$ cat config.mk
export PLATFORM = asap7
export DESIGN_NAME = bus_interconnect
export DESIGN_NICKNAME = d
export VERILOG_FILES = /design/src/rtl/bus_pkg.sv /design/src/rtl/rr_arbiter.sv /design/src/rtl/bus_interconnect.sv
export SDC_FILE = /design/constraint.sdc
export NUM_CORES = 1
export LEC_CHECK = 0
export ABC_AREA = 1
export ABC_CLOCK_PERIOD_IN_PS = 390
export BUFFER_PORTS_ARGS = -buffer_cell BUFx3_ASAP7_75t_R
export CELL_PAD_IN_SITES_DETAIL_PLACEMENT = 1
export CELL_PAD_IN_SITES_GLOBAL_PLACEMENT = 1
export CORE_ASPECT_RATIO = 1.2
export CORE_MARGIN = 1.5
export CORE_UTILIZATION = 38
export CORNER = TC
export DETAILED_ROUTE_END_ITERATION = 10
export GPL_TIMING_DRIVEN = 0
export PLACE_DENSITY = 0.84
export SLEW_MARGIN = 20
export SYNTH_ARGS = -nofsm -noshare
export SYNTH_HDL_FRONTEND = slang
export SYNTH_SLANG_ARGS = --single-unit
export TNS_END_PERCENT = 10
$ cat constraint.sdc
# times in ps, capacitances in fF
create_clock -name clk_i -period 390 [get_ports clk_i]
set_input_delay 78 -clock clk_i [delete_from_list [all_inputs] [get_ports clk_i]]
set_output_delay 78 -clock clk_i [all_outputs]
set_load 1 [all_outputs]
$ cat src/rtl/bus_pkg.sv
// Shared types and constants for the bus interconnect: command struct, FSM states and
// master/slave count limits.
package bus_pkg;

  localparam int unsigned MAX_MASTERS = 4;
  localparam int unsigned MAX_SLAVES  = 4;
  localparam int unsigned IDX_W       = $clog2(MAX_MASTERS);

  typedef struct packed {
    logic [29:0] addr;
    logic        we;
    logic        mem_read;
    logic [3:0]  mask_byte;
    logic [31:0] wdata;
  } bus_cmd_t;

  typedef enum logic [1:0] {
    StIdle,
    StAccess,
    StResp,
    StErr
  } bus_state_e;

endpackage

$ cat src/rtl/rr_arbiter.sv
// Round-robin arbiter: one-hot grant to the first requester after last_grant_i, wrapping
// around through all N requesters.
module rr_arbiter
  import bus_pkg::*;
#(
  parameter int unsigned N = 2
) (
  input  logic [N-1:0]     req_i,
  input  logic [IDX_W-1:0] last_grant_i,
  output logic [N-1:0]     grant_o
);

  logic found;

  always_comb begin
    grant_o = '0;
    found   = 1'b0;
    for (int off = 1; off <= int'(N); off++) begin
      for (int i = 0; i < int'(N); i++) begin
        if (!found && req_i[i] && (i == (int'(last_grant_i) + off) % int'(N))) begin
          grant_o[i] = 1'b1;
          found      = 1'b1;
        end
      end
    end
  end

endmodule

$ cat src/rtl/bus_interconnect.sv
// Multi-master / multi-slave bus interconnect with round-robin arbitration and address decode.
// Optional ACCESS timeout is enabled by defining BUS_TIMEOUT_EN.
module bus_interconnect
  import bus_pkg::*;
#(
  parameter int unsigned N_MASTERS = 2,
  parameter int unsigned N_SLAVES  = 2,
  parameter int unsigned RAM_WIDTH = 8,
  parameter logic [N_SLAVES-1:0][31:0] SLAVE_BASE = {32'h100, 32'h0},
  parameter logic [N_SLAVES-1:0][31:0] SLAVE_SIZE = {32'd4, 32'(2 ** RAM_WIDTH)},
  parameter int unsigned TIMEOUT_CYCLES = 16
) (
  input  logic                    clk_i,
  input  logic                    rst_ni,
  input  logic [N_MASTERS-1:0]    m_req_i,
  input  logic [N_MASTERS*30-1:0] m_addr_i,
  input  logic [N_MASTERS-1:0]    m_we_i,
  input  logic [N_MASTERS-1:0]    m_mem_read_i,
  input  logic [N_MASTERS*4-1:0]  m_mask_byte_i,
  input  logic [N_MASTERS*32-1:0] m_wdata_i,
  output logic [N_MASTERS-1:0]    m_gnt_o,
  output logic [N_MASTERS-1:0]    m_rsp_valid_o,
  output logic [31:0]             m_rdata_o,
  output logic                    m_err_o,
  output logic [N_SLAVES-1:0]     s_sel_o,
  output logic [29:0]             s_addr_o,
  output logic                    s_we_o,
  output logic                    s_mem_read_o,
  output logic [3:0]              s_mask_byte_o,
  output logic [31:0]             s_wdata_o,
  input  logic [N_SLAVES*32-1:0]  s_rdata_i,
  input  logic [N_SLAVES-1:0]     s_rsp_valid_i,
  output logic                    busy_o
);

  bus_state_e       state_q, state_d;
  bus_cmd_t         cmd_q, cmd_d, sel_cmd;
  logic [IDX_W-1:0] owner_q, owner_d, slave_q, slave_d, last_q, last_d;
  logic [31:0]      rdata_q, rdata_d;
  logic             err_wait_q, err_wait_d;
  logic [N_MASTERS-1:0] arb_grant;
  logic [IDX_W-1:0] gnt_idx, hit_idx;
  logic             hit, rsp_hit, err_rsp;
  logic [31:0]      rsp_data;
  logic [32:0]      addr_ext, base_ext, lim_ext;

`ifdef BUS_TIMEOUT_EN
  localparam int unsigned CntW = $clog2(TIMEOUT_CYCLES + 1);
  logic [CntW-1:0] cnt_q, cnt_d;
`endif

  rr_arbiter #(
    .N(N_MASTERS)
  ) u_arb (
    .req_i       (m_req_i),
    .last_grant_i(last_q),
    .grant_o     (arb_grant)
  );

  // Winning master's command and the slave it decodes to.
  always_comb begin
    gnt_idx = '0;
    sel_cmd = '0;
    for (int i = 0; i < int'(N_MASTERS); i++) begin
      if (arb_grant[i]) begin
        gnt_idx = IDX_W'(i);
        sel_cmd = '{addr: m_addr_i[i*30 +: 30], we: m_we_i[i], mem_read: m_mem_read_i[i],
                    mask_byte: m_mask_byte_i[i*4 +: 4], wdata: m_wdata_i[i*32 +: 32]};
      end
    end
    hit      = 1'b0;
    hit_idx  = '0;
    addr_ext = {3'b000, sel_cmd.addr};
    base_ext = '0;
    lim_ext  = '0;
    // Descending scan so the lowest matching slave wins on overlap.
    for (int k = int'(N_SLAVES) - 1; k >= 0; k--) begin
      base_ext = {1'b0, SLAVE_BASE[k]};
      lim_ext  = base_ext + {1'b0, SLAVE_SIZE[k]};
      if (addr_ext >= base_ext && addr_ext < lim_ext) begin
        hit     = 1'b1;
        hit_idx = IDX_W'(k);
      end
    end
  end

  // Only the selected slave's response is observed.
  always_comb begin
    rsp_hit  = 1'b0;
    rsp_data = '0;
    for (int k = 0; k < int'(N_SLAVES); k++) begin
      if (slave_q == IDX_W'(k)) begin
        rsp_hit  = s_rsp_valid_i[k];
        rsp_data = s_rdata_i[k*32 +: 32];
      end
    end
  end

  always_comb begin
    state_d    = state_q;
    cmd_d      = cmd_q;
    owner_d    = owner_q;
    slave_d    = slave_q;
    last_d     = last_q;
    rdata_d    = rdata_q;
    err_wait_d = 1'b0;
`ifdef BUS_TIMEOUT_EN
    cnt_d      = '0;
`endif
    unique case (state_q)
      StIdle: begin
        if (|m_req_i) begin
          cmd_d   = sel_cmd;
          owner_d = gnt_idx;
          last_d  = gnt_idx;
          if (hit) begin
            slave_d = hit_idx;
            state_d = StAccess;
          end else begin
            // Decode misses spend one silent cycle so errors land at the same latency as hits.
            state_d    = StErr;
            err_wait_d = 1'b1;
          end
        end
      end
      StAccess: begin
        if (rsp_hit) begin
          rdata_d = rsp_data;
          state_d = StResp;
        end
`ifdef BUS_TIMEOUT_EN
        else if (cnt_q == CntW'(TIMEOUT_CYCLES - 1)) begin
          state_d = StErr;
        end else begin
          cnt_d = cnt_q + 1'b1;
        end
`endif
      end
      StResp:  state_d = StIdle;
      StErr:   if (!err_wait_q) state_d = StIdle;
      default: state_d = StIdle;
    endcase
  end

  always_ff @(posedge clk_i or negedge rst_ni) begin
    if (!rst_ni) begin
      state_q    <= StIdle;
      cmd_q      <= '0;
      owner_q    <= '0;
      slave_q    <= '0;
      last_q     <= IDX_W'(N_MASTERS - 1);
      rdata_q    <= '0;
      err_wait_q <= 1'b0;
`ifdef BUS_TIMEOUT_EN
      cnt_q      <= '0;
`endif
    end else begin
      state_q    <= state_d;
      cmd_q      <= cmd_d;
      owner_q    <= owner_d;
      slave_q    <= slave_d;
      last_q     <= last_d;
      rdata_q    <= rdata_d;
      err_wait_q <= err_wait_d;
`ifdef BUS_TIMEOUT_EN
      cnt_q      <= cnt_d;
`endif
    end
  end

  always_comb begin
    err_rsp   = (state_q == StErr) && !err_wait_q;
    m_gnt_o   = (state_q == StIdle && rst_ni) ? arb_grant : '0;
    m_rdata_o = (state_q == StResp) ? rdata_q : '0;
    m_err_o   = err_rsp;
    busy_o    = (state_q != StIdle);
    for (int i = 0; i < int'(N_MASTERS); i++) begin
      m_rsp_valid_o[i] = ((state_q == StResp) || err_rsp) && (owner_q == IDX_W'(i));
    end
    for (int k = 0; k < int'(N_SLAVES); k++) begin
      s_sel_o[k] = (state_q == StAccess) && (slave_q == IDX_W'(k));
    end
    s_addr_o      = cmd_q.addr;
    s_wdata_o     = cmd_q.wdata;
    s_we_o        = (state_q == StAccess) && cmd_q.we;
    s_mem_read_o  = (state_q == StAccess) && cmd_q.mem_read;
    s_mask_byte_o = (state_q == StAccess) ? cmd_q.mask_byte : 4'h0;
  end

endmodule

-- Word-level counts from Yosys, hierarchy flattened
Cells that the tools add are included.
- bits of input ports: 206
- register bits after elaboration: 107
- output and inout port bits: 108
- logic and storage cells: 88
- bitwise logic cells: 2
- reductions and logical operators: 32
- multiplexer cells: 28
- equality and inequality tests: 10
- magnitude comparators: 3
- $add $sub $neg: 2
- operators with widths (operator ; count):
    68-bit two-way mux ; 2
    32-bit two-way mux ; 3
    32-bit zero test ; 2
    30-bit by 9-bit less-than comparator with 1-bit output (second input constant) ; 2
    30-bit by 9-bit greater-or-equal comparator with 1-bit output (second input constant) ; 1
    1-bit logical AND ; 16
    1-bit two-way mux ; 15
    2-bit two-way mux ; 6
    2-bit case mux with 4 select lines ; 1
    2-bit zero test ; 3
    2-bit != test (second input constant) ; 3
    3-bit AND reduction ; 2
    2-bit by 1-bit == test with 1-bit output (second input constant) ; 2
    2-bit == test (first input constant) ; 2
    2-bit == test (second input constant) ; 2
    1-bit zero test ; 4
    4-bit two-way mux ; 1
    2-bit AND reduction ; 2
    1-bit adder (second input constant) ; 2
    1-bit AND (first input constant) ; 2
    2-bit nonzero test ; 1
    2-bit OR reduction ; 1
    1-bit == test (second input constant) ; 1
    1-bit logical OR ; 1

-- Logic depth before layout (Yosys ltp)
Gate-level depths: netlist (run 1).
- depth after elaboration: 25
- gate-level depth with buffers: 13

-- Cells and area by module
From an unflattened synthesis (run 1), not the netlist that was laid out.
- cells, all modules: 805
- area, all modules: 99.873 sq um
- by module, submodules not included (module ; area each (sq um) ; cells each ; times used):
    bus_interconnect ; 99.465 ; 800 ; 1
    rr_arbiter ; 0.408 ; 5 ; 1

-- Least setup slack after synthesis (run 1)
No wires, ideal clock.
- path kind: input to register
- start: in m_req_i[1]
- end: reg state_q[1]
- buffers on the path: 2
- stages: 12
- library setup time: 24.5 ps
- data arrival time: 297.6 ps
- path slack: 67.9 ps
- path through: BUFx12f > INVx5 > AOI21x1 > BUFx12f > NAND2x2 > NAND2x2 > NOR2x2 > NAND2x2 > NOR2x2 > NAND3x1 > OAI21x1 > AOI21x1
- longest elaborated chain between the ends: 19
- elaborated cells on any way between the ends: 27
- ends and longest elaborated chain (item ; line ; text):
    start, declared ; bus_interconnect.sv:15 ; input logic [N_MASTERS-1:0] m_req_i,
    1-bit logical AND (2 in a row) ; rr_arbiter.sv:20 ; if (!found && req_i[i] && (i == (int'(last_grant_i) + off) % int'(N))) begin
    1-bit two-way mux ; rr_arbiter.sv:20 ;
    1-bit zero test ; rr_arbiter.sv:20 ;
    1-bit logical AND (2 in a row) ; rr_arbiter.sv:20 ;
    1-bit two-way mux ; rr_arbiter.sv:20 ;
    1-bit zero test ; rr_arbiter.sv:20 ;
    1-bit logical AND (2 in a row) ; rr_arbiter.sv:20 ;
    1-bit two-way mux ; rr_arbiter.sv:20 ;
    68-bit two-way mux ; bus_interconnect.sv:65 ; if (arb_grant[i]) begin
    30-bit by 9-bit greater-or-equal comparator with 1-bit output / 30-bit by 9-bit less-than comparator with 1-bit output (equally long branches) ; bus_interconnect.sv:80 ; if (addr_ext >= base_ext && addr_ext < lim_ext) begin
    1-bit logical AND ; bus_interconnect.sv:80 ;
    1-bit two-way mux (2 in a row) ; bus_interconnect.sv:80 ;
    2-bit two-way mux ; bus_interconnect.sv:116 ; if (hit) begin
    2-bit two-way mux ; bus_interconnect.sv:112 ; if (|m_req_i) begin
    2-bit case mux with 4 select lines ; bus_interconnect.sv:110 ; unique case (state_q)
    end signal, assigned ; bus_interconnect.sv:147 ; state_q <= StIdle;
    end signal, assigned ; bus_interconnect.sv:158 ; state_q <= state_d;
    end, declared ; bus_interconnect.sv:36 ; bus_state_e state_q, state_d;
Parallel ways exist; a longest one is shown, timed or not. The select of a mux whose other input is x is not followed.
A chain may end at the register's enable or synchronous reset.

-- Final worst setup path (run 1)
- start: reg last_q[0]
- end: out m_gnt_o[1]
- longest elaborated chain between the ends: 18
- elaborated cells on any way between the ends: 24
- ends and longest elaborated chain (item ; line ; text):
    start, declared ; bus_interconnect.sv:38 ; logic [IDX_W-1:0] owner_q, owner_d, slave_q, slave_d, last_q, last_d;
    start signal, assigned ; bus_interconnect.sv:151 ; last_q <= IDX_W'(N_MASTERS - 1);
    start signal, assigned ; bus_interconnect.sv:162 ; last_q <= last_d;
    1-bit adder ; rr_arbiter.sv:20 ;
    1-bit AND (no line) ; - ;
    32-bit zero test ; rr_arbiter.sv:20 ;
    1-bit logical AND ; rr_arbiter.sv:20 ;
    1-bit two-way mux ; rr_arbiter.sv:20 ;
    1-bit zero test ; rr_arbiter.sv:20 ;
    1-bit logical AND (2 in a row) ; rr_arbiter.sv:20 ;
    1-bit two-way mux ; rr_arbiter.sv:20 ;
    1-bit zero test ; rr_arbiter.sv:20 ;
    1-bit logical AND (2 in a row) ; rr_arbiter.sv:20 ;
    1-bit two-way mux ; rr_arbiter.sv:20 ;
    1-bit zero test ; rr_arbiter.sv:20 ;
    1-bit logical AND (2 in a row) ; rr_arbiter.sv:20 ;
    1-bit two-way mux * ; rr_arbiter.sv:20 ;
    2-bit two-way mux * ; bus_interconnect.sv:173 ; m_gnt_o = (state_q == StIdle && rst_ni) ? arb_grant : '0;
    end, declared ; bus_interconnect.sv:21 ; output logic [N_MASTERS-1:0] m_gnt_o,
Every way passes the cells marked *; elsewhere a longest branch is shown, timed or not.

==> qor.csv, run 1 <==
metric,value,unit
status,completed,
Slew @ Worst Pin,93.2,ps
total negative setup slack,0,ps
die width,17.7,µm
clock sink count,106,
Rel. slew slack,70.9,%
clock root cell,BUFx4,
CTS tree,done,
Sw Share,38.0,%
Crit path required time,312,ps
WL/cell,2.21,µm
Synth Flop Type,DFFASRHQNx1,
CP max stage delay,63,ps
initial detailed-routing violation count,179,
Post-CTS Resized,0,
async set-reset flop share out of synthesis,100,%
die area,367,µm²
setup violators final,0,
core footprint,258,µm²
Max clock buf depth,2,
Cells after Synth,775,
Power Dens Cells,13800,mW/mm²
post-route ant nets,0,
switching pwr,0.721,mW
most frequent cells in the layout,"BUFx3, NOR2x1, INVx1",
"Slew Viols, Final",0,
CP top delay family,buffers and inverters,
largest net degree at the start of global routing,45,
Crit-path slowest cell,DFFASRHQNx1,
mapped cell area,99.1,µm²
total routed wirelength,2960,µm
hold slack,13.4,ps
"most common cell after layout, fill and taps aside",BUFx3,
top post-synthesis cells by area,"DFFASRHQNx1, NOR2x1, AO21x1, BUFx2, AO221x1",
"Distinct cells, synth",32,
RSZ-0062 raised after global routing,false,
Buf/Inv on CP,4,
YS warnings,1,
vias in the first global route,8111,
row count,65,
cell internal pwr,1.18,mW
All-Layer GR Usage,9.60,%
IO buf count,311,
Overflow after GRT,0,
Area Growth Syn to Fin,38.7,%
Vias,8119,
1st-pass router iterations,4,
Worst setup SP type,flop,
WS Path Type,reg -> out,
I/O pin total,314,
NumNets Final,1411,
"Arr. time, crit path",297,ps
# DRC,0,
first-pass GRT wire length,4480,µm
Mean Syn Cell Area,0.128,µm²
fraction of power consumed by sequential logic,33.4,%
post-DP HPWL,2500,µm
Max Cap Viol,0,
TritonCTS Buffers,9,
register area share after synthesis,40.6,%
die height,20.7,µm
Initial Util,38.4,%
n_diodes,0,
clock period minus worst slack,375,ps
Fmax,2.67,GHz
final hold violations,0,
share of layout cells above drive strength 1,42.1,%
clock share of power,9.5,%
final cycle utilization of the critical path,96.1,%
htree depth,3,
worst vdd ir,0.00384,V
GPL Wtd Cong,0.559,
crit path cell chain,"BUFx6f, INVx4, AOI21x1, BUFx12f, AND3x1, BUFx3",
maximum fanout along the worst path,10,
post-synth top area cell,DFFASRHQNx1,
Logic pwr share,57.1,%
clock-pin slew on the worst setup and hold paths,33,ps
clk_skew,4.35,ps
CP endpoint kind,output port,
leakage power,104,nW
worst min-delay path class,in -> async,
Yosys reg bits,106,
Vias/cell,6.06,
top-area cell type share of the netlist area,40.6,%
Clock Latency Late Sink,67,ps
registers in the layout, indices dropped and copies added (netlist names):
signal and count:
owner_q 1, rdata_q 32, state_q 2, last_q 1, cmd_q 6, s_wdata_o 32
slave_q 1, s_addr_o 30, err_wait_q 1
metrics by stage:
step	setup WS [ps]	instance area, µm²	power [mW]	cells	util, %
floorplan	67.9	104	1.36	880	-
global placement	11.1	135	1.72	1321	52.2
detailed placement	36.9	136	1.74	1323	52.6
CTS	0.455	137	1.91	1338	53.2
global route	0.543	137	1.98	1339	53.3
finish	15.3	137	1.90	1339	53.3
power groups by stage:
stage	clock, mW	sequential (mW)	combinational (mW)
finish	0.181	0.633	1.08
detailed placement	0	0.645	1.09
global route	0.193	0.643	1.14
floorplan	0	0.632	0.729
global placement	0	0.641	1.08
CTS	0.184	0.634	1.10
worst register-to-register path: cells and delay by family, from the launching register on:
| family | cells | stage delay (ps) |
|---|---|---|
| compound gates | 1 | 20 |
| flops | 1 | 71 |
| simple gates | 3 | 108 |
| buf+inv | 3 | 132 |
final timing paths:
path | from | end | slack, ps | depth (start not counted)
setup reg to reg | state_q[1]$_DFFE_PN0P_ | rdata_q[4]$_DFFE_PN0P_ | 42 | 7
hold / removal | rst_ni | s_wdata_o[23]$_DFFE_PN0P_ | 13 | 1
min in group clk_i | m_wdata_i[13] | s_wdata_o[13]$_DFFE_PN0P_ | 26 | 2
hold reg to reg | s_addr_o[13]$_DFFE_PN0P_ | s_addr_o[13]$_DFFE_PN0P_ | 68 | 2
setup / recovery | last_q[0]$_DFFE_PN1P_ | m_gnt_o[1] | 15 | 6
max in group asynchronous | rst_ni | last_q[0]$_DFFE_PN1P_ | 274 | 2
cell families after synthesis:
kind of cell,synth area share [%]
AO/OA/AOI/OAI,17.6
AND/OR/NAND/NOR,27.0
flip-flops,40.6
buffers and inverters,14.8
other,0.0442
timing repair:
action / 4_1_cts / 5_1_grt
cloned: 0 / 0
setup endpoints to repair: 1 / 1
pin swaps: 1 / 1
hold buffers: 0 / 0
setup buffers: 0 / 1
synthesized netlist by cell type, types with 6 or more instances:
master and instances:
NAND2x1 18, DFFASRHQNx1 106, NAND2x2 18, NOR2x2 6, AND2x2 40, BUFx2 99
AO21x1 94, AO221x1 40, NAND3x1 15, NOR2x1 135, AND3x1 35, OAI21x1 6
AOI211x1 6, INVx1 127
layer usage:
metal,track usage (%),wire length [µm]
M4,4.71,328
M7,0,0
M6,0,0
M5,5.41,274
M3,19.0,1390
M2,18.1,965
area by class of cell:
cell class	instances	area, µm²
Buffer	106	8.62
Clock buffer	11	1.30
Clock inverter	4	0.423
Fill cell	1927	120
Inverter	132	6.05
Multi-Input combinational cell	430	44.2
Sequential cell	106	40.2
Tap cell	130	3.79
Tie cell	106	4.64
Timing Repair Buffer	314	28.2
(Power assumes the default switching activity.)
==> run 2, diff against run 1 <==
==> constraint.sdc (replaced) <==
# times in ps, capacitances in fF
create_clock -name clk_i -period 390 [get_ports clk_i]
set_input_delay 58.5 -clock clk_i [delete_from_list [all_inputs] [get_ports clk_i]]
set_output_delay 58.5 -clock clk_i [all_outputs]
set_load 1 [all_outputs]
==> run 2 against run 1 <==
Against the previous run: clock-buffer cell count did not move; flip-flop and latch count did not move; utilization about the same; critical path depth did not move; design area is essentially flat; critical endpoint is now m_gnt_o[0]; largest cell class unchanged.
==> qor.csv, run 2 (synthesis results as in run 1) <==
metric,value,unit,change
status,completed,,
initial detailed-routing violation count,167,,-6.7%
TritonCTS Buffers,9,,unchanged
Power Dens Cells,13800,mW/mm²,about the same
I/O pin total,314,,unchanged
Crit path top cell by count,NAND2x2,,
Max clock buf depth,2,,unchanged
"Slew Viols, Final",0,,unchanged
CTS tree,done,,
WS Path Type,reg -> out,,
Crit path required time,332,ps,+20 ps
All-Layer GR Usage,9.60,%,about the same
"most common cell after layout, fill and taps aside",BUFx3,,
clock sink count,106,,unchanged
Fillers,1926,,-0.052%
NumNets Final,1411,,unchanged
first-pass GRT wire length,4490,µm,about the same
clk_skew,4.25,ps,-0.103 ps
CP max stage delay,65,ps,+2 ps
n_diodes,0,,unchanged
worst vdd ir,0.00384,V,about the same
crit path cell chain,"BUFx6f, NAND2x2, NAND2x2, INVx1, AND3x1, BUFx3",,
clock root cell,BUFx4,,
Crit-path slowest cell,DFFASRHQNx1,,
worst min-delay path class,in -> reg,,
Fmax,2.71,GHz,+1.7%
Buf/Inv on CP,3,,-1
final cycle utilization of the critical path,94.5,%,-1.6 points
total negative setup slack,0,ps,unchanged
htree depth,3,,unchanged
# DRC,0,,unchanged
postcts setup bufs,0,,unchanged
Vias,8085,,-0.42%
IO buf count,311,,unchanged
setup violators final,0,,unchanged
CP endpoint kind,output port,,
hold slack,6.17,ps,-7.22 ps
Rel. slew slack,71.1,%,+0.21 points
Clock Latency Late Sink,67,ps,about the same
1st-pass router iterations,4,,unchanged
core footprint,258,µm²,unchanged
total routed wirelength,2960,µm,unchanged
"Arr. time, crit path",310,ps,+13 ps
Overflow after GRT,0,,unchanged
clock-pin slew on the worst setup and hold paths,33,ps,about the same
post-route ant nets,0,,unchanged
Vias/cell,6.04,,-0.42%
die area,367,µm²,unchanged
post-route insts no fill,1339,,unchanged
final hold violations,0,,unchanged
leakage power,104,nW,about the same
RSZ-0062 raised after global routing,false,,
Max Cap Viol,0,,unchanged
GPL Wtd Cong,0.559,,unchanged
clock period minus worst slack,369,ps,-6.20 ps
largest net degree at the start of global routing,45,,unchanged
Area Growth Syn to Fin,38.6,%,about the same
most frequent cells in the layout,"BUFx3, NOR2x1, INVx1",,
die width,17.7,µm,unchanged
maximum fanout along the worst path,9,,-1
WL/cell,2.21,µm,unchanged
post-DP HPWL,2500,µm,unchanged
Slew @ Worst Pin,92.5,ps,-0.683 ps
die height,20.7,µm,unchanged
Worst setup SP type,flop,,
Initial Util,38.4,%,unchanged
placed cells,1323,,unchanged
row count,65,,unchanged
CP top delay family,simple AND/OR/NAND/NOR gates,,
vias in the first global route,8116,,+0.062%
share of layout cells above drive strength 1,42.1,%,unchanged
==> run 2: cell type report <==
cell class              instances  area (µm²)  share of cell area, %
multi-input cells             430        44.2                   32.2
flip-flops and latches        106        40.2                   29.3
repair buffers                314        28.2                   20.5
plain buffers                 106        8.62                   6.27
inverters                     132        6.05                   4.41
tie cells                     106        4.64                   3.38
well taps                     130        3.79                   2.76
clock buffers                  11        1.30                  0.945
clock inverters                 4       0.423                  0.308
==> run 2: routing by layer <==
metal,vias up,global-route usage [%],wire [µm],part of all wire (%)
M3,502,19.0,1390,47
M2,4210,18.1,968,33
M6,0,0,0,0
M5,2,5.41,275,9.3
M7,-,0,0,0
M4,221,4.71,326,11
M1,3150,-,-,-
==> run 2: worst paths after layout <==
| check | from | endpoint | slack, ps | cells past startpoint |
|---|---|---|---|---|
| worst max register to register | state_q[1]$_DFFE_PN0P_ | rdata_q[4]$_DFFE_PN0P_ | 41 | 7 |
| worst max-delay path | last_q[0]$_DFFE_PN1P_ | m_gnt_o[0] | 21 | 6 |
| min in group asynchronous | rst_ni | s_wdata_o[23]$_DFFE_PN0P_ | 9 | 2 |
| worst min register to register | s_addr_o[13]$_DFFE_PN0P_ | s_addr_o[13]$_DFFE_PN0P_ | 68 | 2 |
| worst min-delay path | m_wdata_i[13] | s_wdata_o[13]$_DFFE_PN0P_ | 6 | 2 |
| max in group asynchronous | rst_ni | last_q[0]$_DFFE_PN1P_ | 278 | 3 |
==> run 2: timing repair <==
action	4_1_cts	5_1_grt
hold endpoints to repair	22	0
resized for setup	0	0
hold buffers	1	0
==> run 2: report_power, final <==
group | leakage (nW) | total [mW] | switching (mW) | internal (mW)
registers | 18.0 | 0.633 | 0.105 | 0.528
logic | 83.5 | 1.08 | 0.503 | 0.578
clock network | 2.16 | 0.181 | 0.113 | 0.0679
total | 104 | 1.90 | 0.721 | 1.17
==> run 2: through the flow <==
step | setup slack, ps | util (%) | power [mW] | instance area, µm²
after floorplan | 80.3 | - | 1.36 | 104
after global placement | 50.1 | 52.2 | 1.72 | 135
after detailed placement | 50.5 | 52.6 | 1.74 | 136
after CTS | 18.3 | 53.3 | 1.91 | 137
after global routing | 6.81 | 53.3 | 1.98 | 137
final | 21.5 | 53.3 | 1.90 | 137
